--- config.mk ---
export PLATFORM = ihp-sg13g2
export DESIGN_NAME = user_btn_decoder_flat
export DESIGN_NICKNAME = d
export VERILOG_FILES = /design/src/rtl/user_btn_decoder_if.sv /design/src/rtl/user_btn_decoder.sv /design/src/flat_wrapper.sv
export SDC_FILE = /design/constraint.sdc
export NUM_CORES = 1
export LEC_CHECK = 0
export BUFFER_PORTS_ARGS = -buffer_cell sg13g2_buf_2
export CAP_MARGIN = 20
export CORE_MARGIN = 30
export CORE_UTILIZATION = 42
export CTS_CLUSTER_DIAMETER = 80
export DETAILED_ROUTE_END_ITERATION = 16
export GPL_ROUTABILITY_DRIVEN = 0
export GPL_TIMING_DRIVEN = 0
export MAX_ROUTING_LAYER = Metal4
export SETUP_SLACK_MARGIN = 0.05
export SLEW_MARGIN = 20
export SYNTH_ARGS = -nofsm -noshare
export SYNTH_HDL_FRONTEND = slang
export SYNTH_SLANG_ARGS = --single-unit
--- constraint.sdc ---
create_clock -name CLK12M -period 1.3 [get_ports CLK12M]
set_input_delay 0.13 -clock CLK12M [delete_from_list [all_inputs] [get_ports CLK12M]]
set_output_delay 0.13 -clock CLK12M [all_outputs]
set_load 0.005 [all_outputs]
--- src/rtl/user_btn_decoder_if.sv ---
// Button decoder bus: the raw pin going in and the conditioned
// level/event pulses coming out. The decoder uses the slave modport;
// whatever drives the pin and consumes the events uses the master modport.
interface user_btn_decoder_if;
  logic USER_BTN;
  logic btn_level;
  logic press_pulse;
  logic release_pulse;
  logic short_pulse;
  logic long_pulse;
  logic repeat_pulse;

  modport master (
    output USER_BTN,
    input  btn_level, press_pulse, release_pulse, short_pulse,
           long_pulse, repeat_pulse
  );

  modport slave (
    input  USER_BTN,
    output btn_level, press_pulse, release_pulse, short_pulse,
           long_pulse, repeat_pulse
  );
endinterface

--- src/rtl/user_btn_decoder.sv ---
// user_btn_decoder: turns the raw board push-button into a debounced level
// and single-cycle press / release / short / long events on CLK12M.
// Optional auto-repeat while long-held is built only when the macro
// BTN_AUTOREPEAT_EN is defined; otherwise repeat_pulse is tied to 0.
module user_btn_decoder #(
  parameter int DEBOUNCE_CYCLES = 120000,
  parameter int LONG_CYCLES     = 6000000,
  parameter int REPEAT_CYCLES   = 1200000,
  parameter bit BTN_ACTIVE_LOW  = 1'b1
) (
  input  logic                 CLK12M,
  input  logic                 reset,
  user_btn_decoder_if.slave    bus
);

  localparam int DEB_W  = $clog2(DEBOUNCE_CYCLES);
  localparam int HOLD_W = $clog2(LONG_CYCLES);
  localparam logic [DEB_W-1:0]  DEB_MAX  = DEB_W'(DEBOUNCE_CYCLES - 1);
  localparam logic [HOLD_W-1:0] HOLD_MAX = HOLD_W'(LONG_CYCLES - 1);

  // Reject parameter sets for which the counters cannot express their limits.
  if (DEBOUNCE_CYCLES < 2 || LONG_CYCLES <= DEBOUNCE_CYCLES || REPEAT_CYCLES < 2)
  begin : g_bad_params
    $error("user_btn_decoder: illegal cycle parameters");
  end

  typedef enum logic [2:0] {
    IDLE,
    DEB_PRESS,
    PRESSED,
    LONG,
    DEB_RELEASE
  } state_t;

  state_t              state;
  logic                sync1, sync2;
  logic                raw_s;
  logic [DEB_W-1:0]    deb_cnt;
  logic [HOLD_W-1:0]   hold_cnt;
  logic                long_flag;
  logic                level_q;
  logic                press_q, release_q, short_q, long_q;

`ifdef BTN_AUTOREPEAT_EN
  localparam int REP_W = $clog2(REPEAT_CYCLES);
  localparam logic [REP_W-1:0] REP_MAX = REP_W'(REPEAT_CYCLES - 1);
  logic [REP_W-1:0] rep_cnt;
  logic             repeat_q;
`endif

  // Two-flop synchronizer; both flops idle at the unpressed pin level.
  // NOTE: sequential state uses non-blocking assignments so every flop
  // samples the pre-edge value of the others.
  always_ff @(posedge CLK12M or posedge reset) begin
    if (reset) begin
      sync1 <= BTN_ACTIVE_LOW;
      sync2 <= BTN_ACTIVE_LOW;
    end else begin
      sync1 <= bus.USER_BTN;
      sync2 <= sync1;
    end
  end

  // Normalise polarity: raw_s = 1 means the button is pressed.
  assign raw_s = sync2 ^ BTN_ACTIVE_LOW;

  // Debounce / hold FSM with all outputs registered; pulses self-clear.
  always_ff @(posedge CLK12M or posedge reset) begin
    if (reset) begin
      state     <= IDLE;
      deb_cnt   <= '0;
      hold_cnt  <= '0;
      long_flag <= 1'b0;
      level_q   <= 1'b0;
      press_q   <= 1'b0;
      release_q <= 1'b0;
      short_q   <= 1'b0;
      long_q    <= 1'b0;
`ifdef BTN_AUTOREPEAT_EN
      rep_cnt   <= '0;
      repeat_q  <= 1'b0;
`endif
    end else begin
      press_q   <= 1'b0;
      release_q <= 1'b0;
      short_q   <= 1'b0;
      long_q    <= 1'b0;
`ifdef BTN_AUTOREPEAT_EN
      repeat_q  <= 1'b0;
`endif
      case (state)
        IDLE: begin
          if (raw_s) begin
            state   <= DEB_PRESS;
            deb_cnt <= '0;
          end
        end
        DEB_PRESS: begin
          if (!raw_s) begin
            state <= IDLE;
          end else if (deb_cnt == DEB_MAX) begin
            state     <= PRESSED;
            level_q   <= 1'b1;
            press_q   <= 1'b1;
            hold_cnt  <= '0;
            long_flag <= 1'b0;
          end else begin
            deb_cnt <= deb_cnt + DEB_W'(1);
          end
        end
        PRESSED: begin
          // A release candidate wins over the hold limit; hold_cnt freezes.
          if (!raw_s) begin
            state   <= DEB_RELEASE;
            deb_cnt <= '0;
          end else if (hold_cnt == HOLD_MAX) begin
            state     <= LONG;
            long_q    <= 1'b1;
            long_flag <= 1'b1;
`ifdef BTN_AUTOREPEAT_EN
            rep_cnt   <= '0;
`endif
          end else begin
            hold_cnt <= hold_cnt + HOLD_W'(1);
          end
        end
        LONG: begin
          if (!raw_s) begin
            state   <= DEB_RELEASE;
            deb_cnt <= '0;
          end
`ifdef BTN_AUTOREPEAT_EN
          else if (rep_cnt == REP_MAX) begin
            repeat_q <= 1'b1;
            rep_cnt  <= '0;
          end else begin
            rep_cnt <= rep_cnt + REP_W'(1);
          end
`endif
        end
        DEB_RELEASE: begin
          // A bounce back to pressed resumes the hold where it left off.
          if (raw_s) begin
            state <= long_flag ? LONG : PRESSED;
          end else if (deb_cnt == DEB_MAX) begin
            state     <= IDLE;
            level_q   <= 1'b0;
            release_q <= 1'b1;
            short_q   <= !long_flag;
`ifdef BTN_AUTOREPEAT_EN
            rep_cnt   <= '0;
`endif
          end else begin
            deb_cnt <= deb_cnt + DEB_W'(1);
          end
        end
        default: state <= IDLE;
      endcase
    end
  end

  assign bus.btn_level     = level_q;
  assign bus.press_pulse   = press_q;
  assign bus.release_pulse = release_q;
  assign bus.short_pulse   = short_q;
  assign bus.long_pulse    = long_q;
`ifdef BTN_AUTOREPEAT_EN
  assign bus.repeat_pulse  = repeat_q;
`else
  assign bus.repeat_pulse  = 1'b0;
`endif

endmodule

--- src/flat_wrapper.sv ---
// flat-port wrapper written by rule: the top's interface ports become plain ports
module user_btn_decoder_flat 
#(
  parameter int DEBOUNCE_CYCLES = 120000,
  parameter int LONG_CYCLES     = 6000000,
  parameter int REPEAT_CYCLES   = 1200000,
  parameter bit BTN_ACTIVE_LOW  = 1'b1
)
  (CLK12M, reset, bus_USER_BTN, bus_btn_level, bus_press_pulse, bus_release_pulse, bus_short_pulse, bus_long_pulse, bus_repeat_pulse);
  user_btn_decoder_if bus_i ();
  input  logic CLK12M;
  input  logic reset;
  input wire logic [$bits(bus_i.USER_BTN)-1:0] bus_USER_BTN;
  output wire logic [$bits(bus_i.btn_level)-1:0] bus_btn_level;
  output wire logic [$bits(bus_i.press_pulse)-1:0] bus_press_pulse;
  output wire logic [$bits(bus_i.release_pulse)-1:0] bus_release_pulse;
  output wire logic [$bits(bus_i.short_pulse)-1:0] bus_short_pulse;
  output wire logic [$bits(bus_i.long_pulse)-1:0] bus_long_pulse;
  output wire logic [$bits(bus_i.repeat_pulse)-1:0] bus_repeat_pulse;
  assign bus_i.USER_BTN = bus_USER_BTN;
  assign bus_btn_level = bus_i.btn_level;
  assign bus_press_pulse = bus_i.press_pulse;
  assign bus_release_pulse = bus_i.release_pulse;
  assign bus_short_pulse = bus_i.short_pulse;
  assign bus_long_pulse = bus_i.long_pulse;
  assign bus_repeat_pulse = bus_i.repeat_pulse;
  user_btn_decoder #(.DEBOUNCE_CYCLES(DEBOUNCE_CYCLES), .LONG_CYCLES(LONG_CYCLES), .REPEAT_CYCLES(REPEAT_CYCLES), .BTN_ACTIVE_LOW(BTN_ACTIVE_LOW)) u_core (.CLK12M(CLK12M), .reset(reset), .bus(bus_i));
endmodule
==> results.toml, run 1 <==
[detailed_routing]
wirelength_microns = 10460
num_vias = 2726
drt-initial-drc-count = 192
drtAntennaViolNets = 0
drt-vias-per-instance = 6.325
drcViolationCount = 0
avgRoutedWirePerCell_microns = 24.26
first_pass_iters = 4

[sta]
hold_violations = 0
max_freq_mhz = 701.9
setup_slack_ns = -0.1247
whs_ns = 0.1992
rsz0062_at_grt = "yes"
slew_viol_final = 0
worstMarginPinSlew_ns = 0.2521
fin_skew_ns = 0.007990
final-setup-viol-count = 31
drv_fanout = 0
relSlewSlack_pct = 89.95
post-route-min-period_ns = 1.425
min_period_over_period_pct = 109.6

[setup_path]
endpoint_kind = "flop"
start_kind = "flop"
cp.required_ns = 1.41
worstPathArrival_ns = 1.54
rrSetupSlack_ns = -0.12
cp_max_fo = 8
path_class = "flop to flop"

[global_routing]
track_usage_pct = 6.717
grt_max_degree = 9
top_usage_layer = "Metal2"
grt_pass1_vias = 2678
gr-usage-metal2_pct = 13.36
grt_pass1_wl_microns = 16200
use_metal4_pct = 0.07766
grt_util_metal3_pct = 6.714
grt_antenna_before_repair = 0
grt-ovfl-total = 0

[die]
initial_core_util_pct = 43.69
die-height_microns = 169.8
die_w_microns = 169.8
dieArea_sq_um = 28820
fp-row-count = 28
tap_cells = 0
core_sq_um = 11580
io_pins = 9

[pwr]
p_leak_nw = 355.0
powerDensity_nw_per_um2 = 448.2
ir_worst_vdd_mv = 4.155
clkPwrFrac_pct = 21.6
seqPwrFrac_pct = 73.1
netSwitchingPower_uw = 453.0
p_int_mw = 2.503
pwr-share-comb_pct = 5.3
switching_share_pct = 15.32
finalPower_mw = 2.957

[synthesis]
syn_inst = 319
yosys_warnings = 1
seq_area_frac_synth_pct = 49.37
synth_most_common_cell = "dfrbpq_1"
synth_cell_types = 34
ys_ff_latch = 51
syn_avg_cell_area_sq_um = 15.86
netlist_area_sq_um = 5060
netlist_top_cells_area = "dfrbpq_1, o21ai_1, nor2_1"
yosysTopAreaCellShare_pct = 49.37
syn-num-nets = 322
synth_top_area_cell = "dfrbpq_1"
synthFlopType = "dfrbpq_1"
yosys-top-cells-count = "dfrbpq_1, nor2_1, o21ai_1"

[finish]
syn_to_final_growth_pct = 30.37
n_antenna_cell = 0
drive_gt1_share_pct = 27.15
fin_nets = 429
fill_cells = 617

[clock_network]
cts_sinks = 51
htree_levels = 3
clock_latency_ns = 0.24
clockBufferDepth = 2
cts-root-buf = "buf_4"
clk_pin_slew_ns = 0.05
tritoncts = "built"
cts_made_buffers = 9

[placement]
portBuffers = 7
dp_slack_ns = -0.5216
hpwl_microns = 6113

[run_status]
status = "finished, violations left"
failed_checks = "negative setup slack"

[job]
maxCapViolations = 0

[hold_path]
hp-class = "flop to flop"
area by class of cell:
class / instances / area [sq um] / share of cell area [%]
Buffer: 10 / 168.7 / 2.558
Clock buffer: 11 / 145.2 / 2.200
Clock inverter: 5 / 27.22 / 0.4125
Inverter: 18 / 101.6 / 1.540
Multi-Input combinational cell: 239 / 2535 / 38.42
Sequential cell: 51 / 2529 / 38.34
Tie cell: 1 / 7.258 / 0.1100
Timing Repair Buffer: 96 / 1083 / 16.42
metrics by stage:
stage | instance area (sq um) | util [%] | setup TNS [ns] | cells
final | 6597 | 56.95 | -2.417 | 431
after global placement | 5158 | 44.53 | -27.46 | 326
after detailed placement | 5289 | 45.66 | -13.32 | 344
after CTS | 6263 | 54.07 | -1.161 | 415
after floorplan | 5095 | - | -0.1165 | 319
after global routing | 6597 | 56.95 | -5.503 | 431
registers in the layout, indices dropped and copies added, names as in the netlist:
name,flops
u_core.bus.release_pulse,1
u_core.sync2,1
u_core.bus.press_pulse,1
u_core.bus.short_pulse,1
u_core.deb_cnt,17
u_core.sync1,1
u_core.bus.long_pulse,1
u_core.bus.btn_level,1
u_core.state,3
u_core.long_flag,1
u_core.hold_cnt,23
cells by family (layout without fill, tap and decap cells):
logic type / Yosys count / count (layout) / synth area share [%]
buffers and inverters: 28 / 140 / 3.550
muxes: 3 / 3 / 1.076
xor gates and xnor gates: 18 / 18 / 5.163
AOI/OAI and AO/OA: 64 / 64 / 12.01
and+or+nand+nor: 154 / 154 / 28.68
DFF: 51 / 51 / 49.37
other: 1 / 1 / 0.1434
path summary, 6_finish.rpt:
check / start / cells past startpoint / endpoint
hold / removal: u_core.sync1 / 0 / u_core.sync2
max in group asynchronous: reset / 5 / u_core.bus.btn_level
setup / recovery: u_core.deb_cnt[6] / 9 / u_core.hold_cnt[14]
hold reg to reg: u_core.sync1 / 0 / u_core.sync2
min in group asynchronous: reset / 4 / u_core.hold_cnt[20]
setup reg to reg: u_core.deb_cnt[6] / 9 / u_core.hold_cnt[14]
power groups by stage:
stage | Sequential (mW) | Clock [mW] | Combinational [mW]
after floorplan | 2.19 | 0 | 0.0725
after global placement | 2.19 | 0 | 0.0930
after detailed placement | 2.19 | 0 | 0.103
after CTS | 2.16 | 0.657 | 0.144
after global routing | 2.16 | 0.717 | 0.172
final | 2.16 | 0.638 | 0.158
critical path: stages, from the launching register on:
cell      delay (ns)
dfrbpq_2        0.20
nand2b_2        0.12
nor4_2          0.15
buf_2           0.14
a21o_2          0.18
nand3_1         0.11
buf_2           0.10
buf_8           0.08
or3_1           0.14
a21oi_2         0.08
per-layer routing:
| metal | vias to the layer above | routed length, microns |
|---|---|---|
| Metal4 | 0 | 434 |
| Metal5 | - | 0 |
| Metal2 | 1267 | 6082 |
| Metal1 | 1375 | - |
| Metal3 | 84 | 3939 |
cell usage in the layout (no fill, tap or decap), drive strengths merged:
cell type and instances:
xnor2 8, or3 13, a22oi 1, and2 9, buf 116, nand3b 2, nand2 21, and3 3
nor2 38, o21ai 34, dlygate4sd3 1, tielo 1, a21o 1, and4 4, nor2b 5, or4 2
a221oi 2, xor2 10, a21oi 26, nor4 5, mux2 3, nand3 12, nand4 11, inv 23
nor3 16, nand2b 12, or2 1, dfrbpq 51
timing repair:
item,CTS,global route
endpoints found under the hold margin,1,0
hold buffers,1,0
gates resized for setup,72,37
pin swaps,34,41
setup endpoints to repair,48,48
setup buffers,54,20
No activity file was read; power rests on OpenSTA's default activity.
==> inputs of run 2 (changes only) <==
Settings changed: CELL_PAD_IN_SITES_DETAIL_PLACEMENT from default to 0, CELL_PAD_IN_SITES_GLOBAL_PLACEMENT from default to 1, PLACE_DENSITY_LB_ADDON from default to 0.08.
==> run 2 against run 1 <==
Compared with the run above:
- the flow still finishes with violations (negative setup slack)
- maximum frequency grew 1.3%
- count of clock-buffer cells in the layout down 2
- highest routed layer unchanged
- critical path depth increased by 1
- die area is the same
- total power shrank 0.35%
- largest power group unchanged
- first-iteration DRC count down 33%
- setup slack gained 0.018 ns
- global-route usage grew 0.12 points
==> results.toml, run 2 (synthesized netlist as in run 1, its figures left out) <==
[die]
io_pins = 9
tap_cells = 0
dieArea_sq_um = 28820
die-height_microns = 169.8
initial_core_util_pct = 43.69
core_sq_um = 11580
die_w_microns = 169.8
fp-row-count = 28

[clock_network]
clock_latency_ns = 0.24
clockBufferDepth = 2
cts_made_buffers = 9
clk_pin_slew_ns = 0.05
htree_levels = 3
cts-root-buf = "buf_4"
cts_sinks = 51
tritoncts = "built"

[sta]
max_freq_mhz = 710.8
rsz0062_at_grt = "yes"
hold_violations = 0
worstMarginPinSlew_ns = 0.2531
fin_skew_ns = 0.005002
drv_fanout = 0
relSlewSlack_pct = 89.91
final-setup-viol-count = 35
post-route-min-period_ns = 1.407
slew_viol_final = 0
whs_ns = 0.2042
min_period_over_period_pct = 108.2
setup_tns_ns = -1.955
setup_slack_ns = -0.1070

[setup_path]
crit_chain = "and4_1 -> buf_1 -> and3_1 -> buf_8 -> o21ai_1 -> or3_1 -> buf_2 -> buf_8 -> or3_1 -> a21oi_1"
cp.required_ns = 1.42
cp_max_fo = 8
crit_family = "simple AND/OR/NAND/NOR gates"
rrSetupSlack_ns = -0.11
r2r-end = "u_core.hold_cnt[4]"
endpoint_kind = "flop"
critical_path.slowest_cell = "dfrbpq_2"
path_class = "flop to flop"
r2r_cells = 10
start_kind = "flop"
max_stage_delay_ns = 0.20
reg2reg_from = "u_core.deb_cnt[0]"
worstPathArrival_ns = 1.52
critical_path_buf_inv_count = 4

[detailed_routing]
route.layer.metal2.wl_microns = 5183
wl_metal3_microns = 4804
routed-wl-metal4_microns = 350
drcViolationCount = 0
drt-vias-per-instance = 6.007
drt-initial-drc-count = 129
avgRoutedWirePerCell_microns = 23.08
first_pass_iters = 4
wirelength_microns = 10340
num_vias = 2691
drtAntennaViolNets = 0

[finish]
top_register = "u_core.hold_cnt"
top_regs = "u_core.hold_cnt: 23 flops, u_core.deb_cnt: 17 flops, u_core.state: 3 flops"
drive_gt1_share_pct = 25.22
fin_nets = 448
design_area_sq_um = 6677
final_cell_mix = "buf_1, dfrbpq_1, o21ai_1"
fill_cells = 646
n_antenna_cell = 0
final_common_cell = "buf_1"
largest_register_ff_count = 23
syn_to_final_growth_pct = 31.95

[placement]
hpwl_microns = 6661
portBuffers = 7
place_area_sq_um = 5296

[pwr]
powerDensity_nw_per_um2 = 441.3
finalPower_mw = 2.946
p_leak_nw = 344.1
ir_worst_vdd_mv = 5.254

[global_routing]
track_usage_pct = 6.840
grt_pass1_vias = 2736
grt_max_degree = 9
grt_pass1_wl_microns = 16530
grt-ovfl-total = 0
grt_antenna_before_repair = 0

[run_status]
failed_checks = "negative setup slack"
status = "finished, violations left"

[hold_path]
hp-class = "flop to flop"
holdCritStartpoint = "u_core.sync1"
hold_depth = 0
holdPathEnd = "u_core.sync2"

[job]
maxCapViolations = 0
[run 2: cell types whose count changed in the layout (fill, tap and decap cells not counted), moves of 2 or more]
cell / before / now
nor3_2: 6 / 9
buf_1: 60 / 76
dfrbpq_1: 34 / 40
nor3_1: 10 / 7
dfrbpq_2: 17 / 11
buf_4: 11 / 14
nand2b_2: 4 / 2
buf_16: 4 / 2
nand2b_1: 8 / 10
[run 2: metrics by stage]
step	setup WS, ns	util, %	instances
2_1_floorplan	-0.03565	-	319
3_3_place_gp	-0.3869	44.53	326
3_5_place_dp	-0.6260	45.72	345
4_1_cts	-0.07456	55.28	434
5_1_grt	-0.2379	57.64	448
6_report	-0.1070	57.64	448
[run 2: where the power goes]
| group | total [mW] | switching [mW] | internal (mW) |
|---|---|---|---|
| clock | 0.630 | 0.362 | 0.267 |
| sequential | 2.16 | 0.0103 | 2.15 |
| combinational | 0.158 | 0.0890 | 0.0687 |
| total | 2.95 | 0.462 | 2.48 |
[run 2: worst max path at each step]
stage          slack, ns               from                  end  depth (start not counted)
2_1_floorplan      -0.04  u_core.deb_cnt[0]  u_core.hold_cnt[19]                          6
3_3_place_gp       -0.39              reset    u_core.deb_cnt[9]                          2
3_5_place_dp       -0.63    u_core.state[1]    u_core.deb_cnt[1]                         11
4_1_cts            -0.07  u_core.deb_cnt[3]  u_core.hold_cnt[19]                          8
5_1_grt            -0.24  u_core.deb_cnt[0]  u_core.hold_cnt[17]                          9
6_report           -0.11  u_core.deb_cnt[0]   u_core.hold_cnt[4]                         10
[run 2: cell type report]
class	count	area (sq um)	share of cell area [%]
clock buffers	9	130.6	1.957
clock inverters	5	27.22	0.4076
inverters	18	101.6	1.522
plain buffers	10	145.2	2.174
multi-input cells	239	2542	38.07
flip-flops and latches	51	2518	37.72
repair buffers	115	1205	18.04
tie cells	1	7.258	0.1087
[run 2: layer usage]
metal / track usage (%) / vias up / share of wire [%]
Metal1: - / 1405 / -
Metal4: 0.07766 / 0 / 3.4
Metal5: - / - / 0
Metal3: 8.511 / 63 / 46
Metal2: 11.46 / 1223 / 50
[run 2: what timing repair did]
item / 4_1_cts / 5_1_grt
gates resized for setup: 71 / 31
setup endpoints to repair: 48 / 47
setup buffers: 76 / 19
hold buffers: 1 / 0
endpoints found under the hold margin: 1 / 0
pin swaps: 46 / 47
==> inputs of run 3 (changes only) <==
Settings changed: CORE_MARGIN 30 to default.
==> run 3 against run 2 <==
Compared with the run above:
- worst hold slack worse by 0.0042 ns
- sequential share of layout area is 0.39 points higher
- die area fell by 27%
- critical path depth stayed put
- setup slack got worse by 0.0062 ns
- largest cell class unchanged
- sequential power about the same
- critical path type unchanged
- non-clock buffer count is 16 lower
- count of clock-buffer cells in the layout is the same
- register-to-register slack about the same
- utilization is 0.47 points lower
- clock skew shrank 0.00056 ns
- the flow still finishes with violations (negative setup slack)
- global-route usage up 2.5 points
==> results.toml, run 3 (synthesized netlist as in run 1, its figures left out) <==
[clock_network]
cts_made_buffers = 9
clock_latency_ns = 0.24
clk_pin_slew_ns = 0.05
cts-root-buf = "buf_4"
clockBufferDepth = 2
cts_sinks = 51
tritoncts = "built"
htree_levels = 3

[placement]
portBuffers = 7
hpwl_microns = 6409
placedCellCount = 344
place_area_sq_um = 5289

[die]
dieArea_sq_um = 20960
die_w_microns = 144.8
initial_core_util_pct = 43.69
die-height_microns = 144.8
core_sq_um = 11580
tap_cells = 0
io_pins = 9
fp-row-count = 28

[finish]
top_regs = "u_core.hold_cnt: 23 flops, u_core.deb_cnt: 17 flops, u_core.state: 3 flops"
final_common_cell = "buf_1"
design_area_sq_um = 6623
largest_register_ff_count = 23
drive_gt1_share_pct = 26.16
fin_nets = 432
syn_to_final_growth_pct = 30.87
top_register = "u_core.hold_cnt"
n_antenna_cell = 0
fin_cells = 432
final_cell_mix = "buf_1, dfrbpq_1, o21ai_1"
fill_cells = 639
multi_input_area_sq_um = 2538
seq_area_sq_um = 2524

[sta]
hold_violations = 0
drv_fanout = 0
post-route-min-period_ns = 1.413
setup_tns_ns = -2.618
min_period_over_period_pct = 108.7
relSlewSlack_pct = 88.87
max_freq_mhz = 707.7
final-setup-viol-count = 34
fin_skew_ns = 0.004439
slew_viol_final = 0
setup_slack_ns = -0.1131
worstMarginPinSlew_ns = 0.2792
whs_ns = 0.2000
rsz0062_at_grt = "yes"

[detailed_routing]
drtAntennaViolNets = 0
drt-vias-per-instance = 6.039
avgRoutedWirePerCell_microns = 23.57
num_vias = 2609
drt-initial-drc-count = 147
first_pass_iters = 4
drcViolationCount = 0
wirelength_microns = 10180

[global_routing]
grt_antenna_before_repair = 0
grt_max_degree = 9
track_usage_pct = 9.387
grt-ovfl-total = 0
grt_pass1_vias = 2631
grt_pass1_wl_microns = 16440

[pwr]
switching_share_pct = 15.73
pwr-share-comb_pct = 5.4
ir_worst_vdd_mv = 4.790
clkPwrFrac_pct = 21.5
seqPwrFrac_pct = 73.0
p_int_mw = 2.490
netSwitchingPower_uw = 464.8
p_leak_nw = 349.8
powerDensity_nw_per_um2 = 446.2

[setup_path]
cp_max_fo = 8
path_class = "flop to flop"
cp.required_ns = 1.42
start_kind = "flop"
worstPathArrival_ns = 1.53
endpoint_kind = "flop"

[run_status]
status = "finished, violations left"
failed_checks = "negative setup slack"

[job]
maxCapViolations = 0

[hold_path]
hp-class = "flop to flop"
[run 3: what timing repair did]
item / in CTS / in global routing
resized for setup: 75 / 26
endpoints found under the setup margin: 48 / 48
pin swaps: 48 / 31
endpoints found under the hold margin: 1 / 0
hold buffers: 1 / 0
gates cloned: 0 / 0
setup buffers: 56 / 19
[run 3: final cells by class]
| cell class | instances | share of cell area (%) |
|---|---|---|
| timing repair buffer | 99 | 16.96 |
| clock inverter | 5 | 0.4110 |
| inverter | 18 | 1.479 |
| sequential | 51 | 38.11 |
| tie | 1 | 0.1096 |
| clock buffer | 9 | 1.973 |
| multi-input combinational | 239 | 38.33 |
| buffer | 10 | 2.630 |
[run 3: path summary, 6_finish.rpt]
kind                                    from                 end  slack (ns)  depth (start not counted)
min reg2reg                     u_core.sync1        u_core.sync2        0.20                          0
max reg2reg                u_core.deb_cnt[0]  u_core.hold_cnt[2]       -0.11                         10
max                        u_core.deb_cnt[0]  u_core.hold_cnt[2]       -0.11                         10
min in group asynchronous              reset  u_core.hold_cnt[0]        0.30                          3
min                             u_core.sync1        u_core.sync2        0.20                          0
max in group asynchronous              reset  u_core.deb_cnt[11]        0.69                          4
[run 3: power groups by stage]
stage	Clock (mW)	Sequential [mW]	Combinational, mW
finish	0.636	2.16	0.161
global route	0.715	2.16	0.179
global placement	0	2.20	0.0951
detailed placement	0	2.19	0.105
CTS	0.660	2.16	0.148
floorplan	0	2.19	0.0725
[run 3: worst max-delay path, stage by stage (launching register included)]
cell and delay [ns]:
dfrbpq_2 0.20, and4_2 0.21, and3_1 0.15, buf_8 0.09
nand4_1 0.09, buf_2 0.11, nor3_2 0.14, buf_8 0.13
buf_16 0.07, buf_16 0.07, a21oi_2 0.03
[run 3: metal layers]
layer   part of all wire (%)  routed length (microns)  global-route usage, %
Metal2                    52                     5256                  16.34
Metal3                    47                     4774                  11.16
Metal4                   1.5                      150                0.08728
Metal5                     0                        0                      -
[run 3: per-stage QoR]
step	worst slack (ns)	utilization [%]	power [mW]
after floorplan	-0.03565	-	2.262
after global placement	-0.4064	44.53	2.290
after detailed placement	-0.5750	45.66	2.296
after CTS	-0.1061	54.53	2.965
after global routing	-0.2017	57.17	3.050
final	-0.1131	57.17	2.955
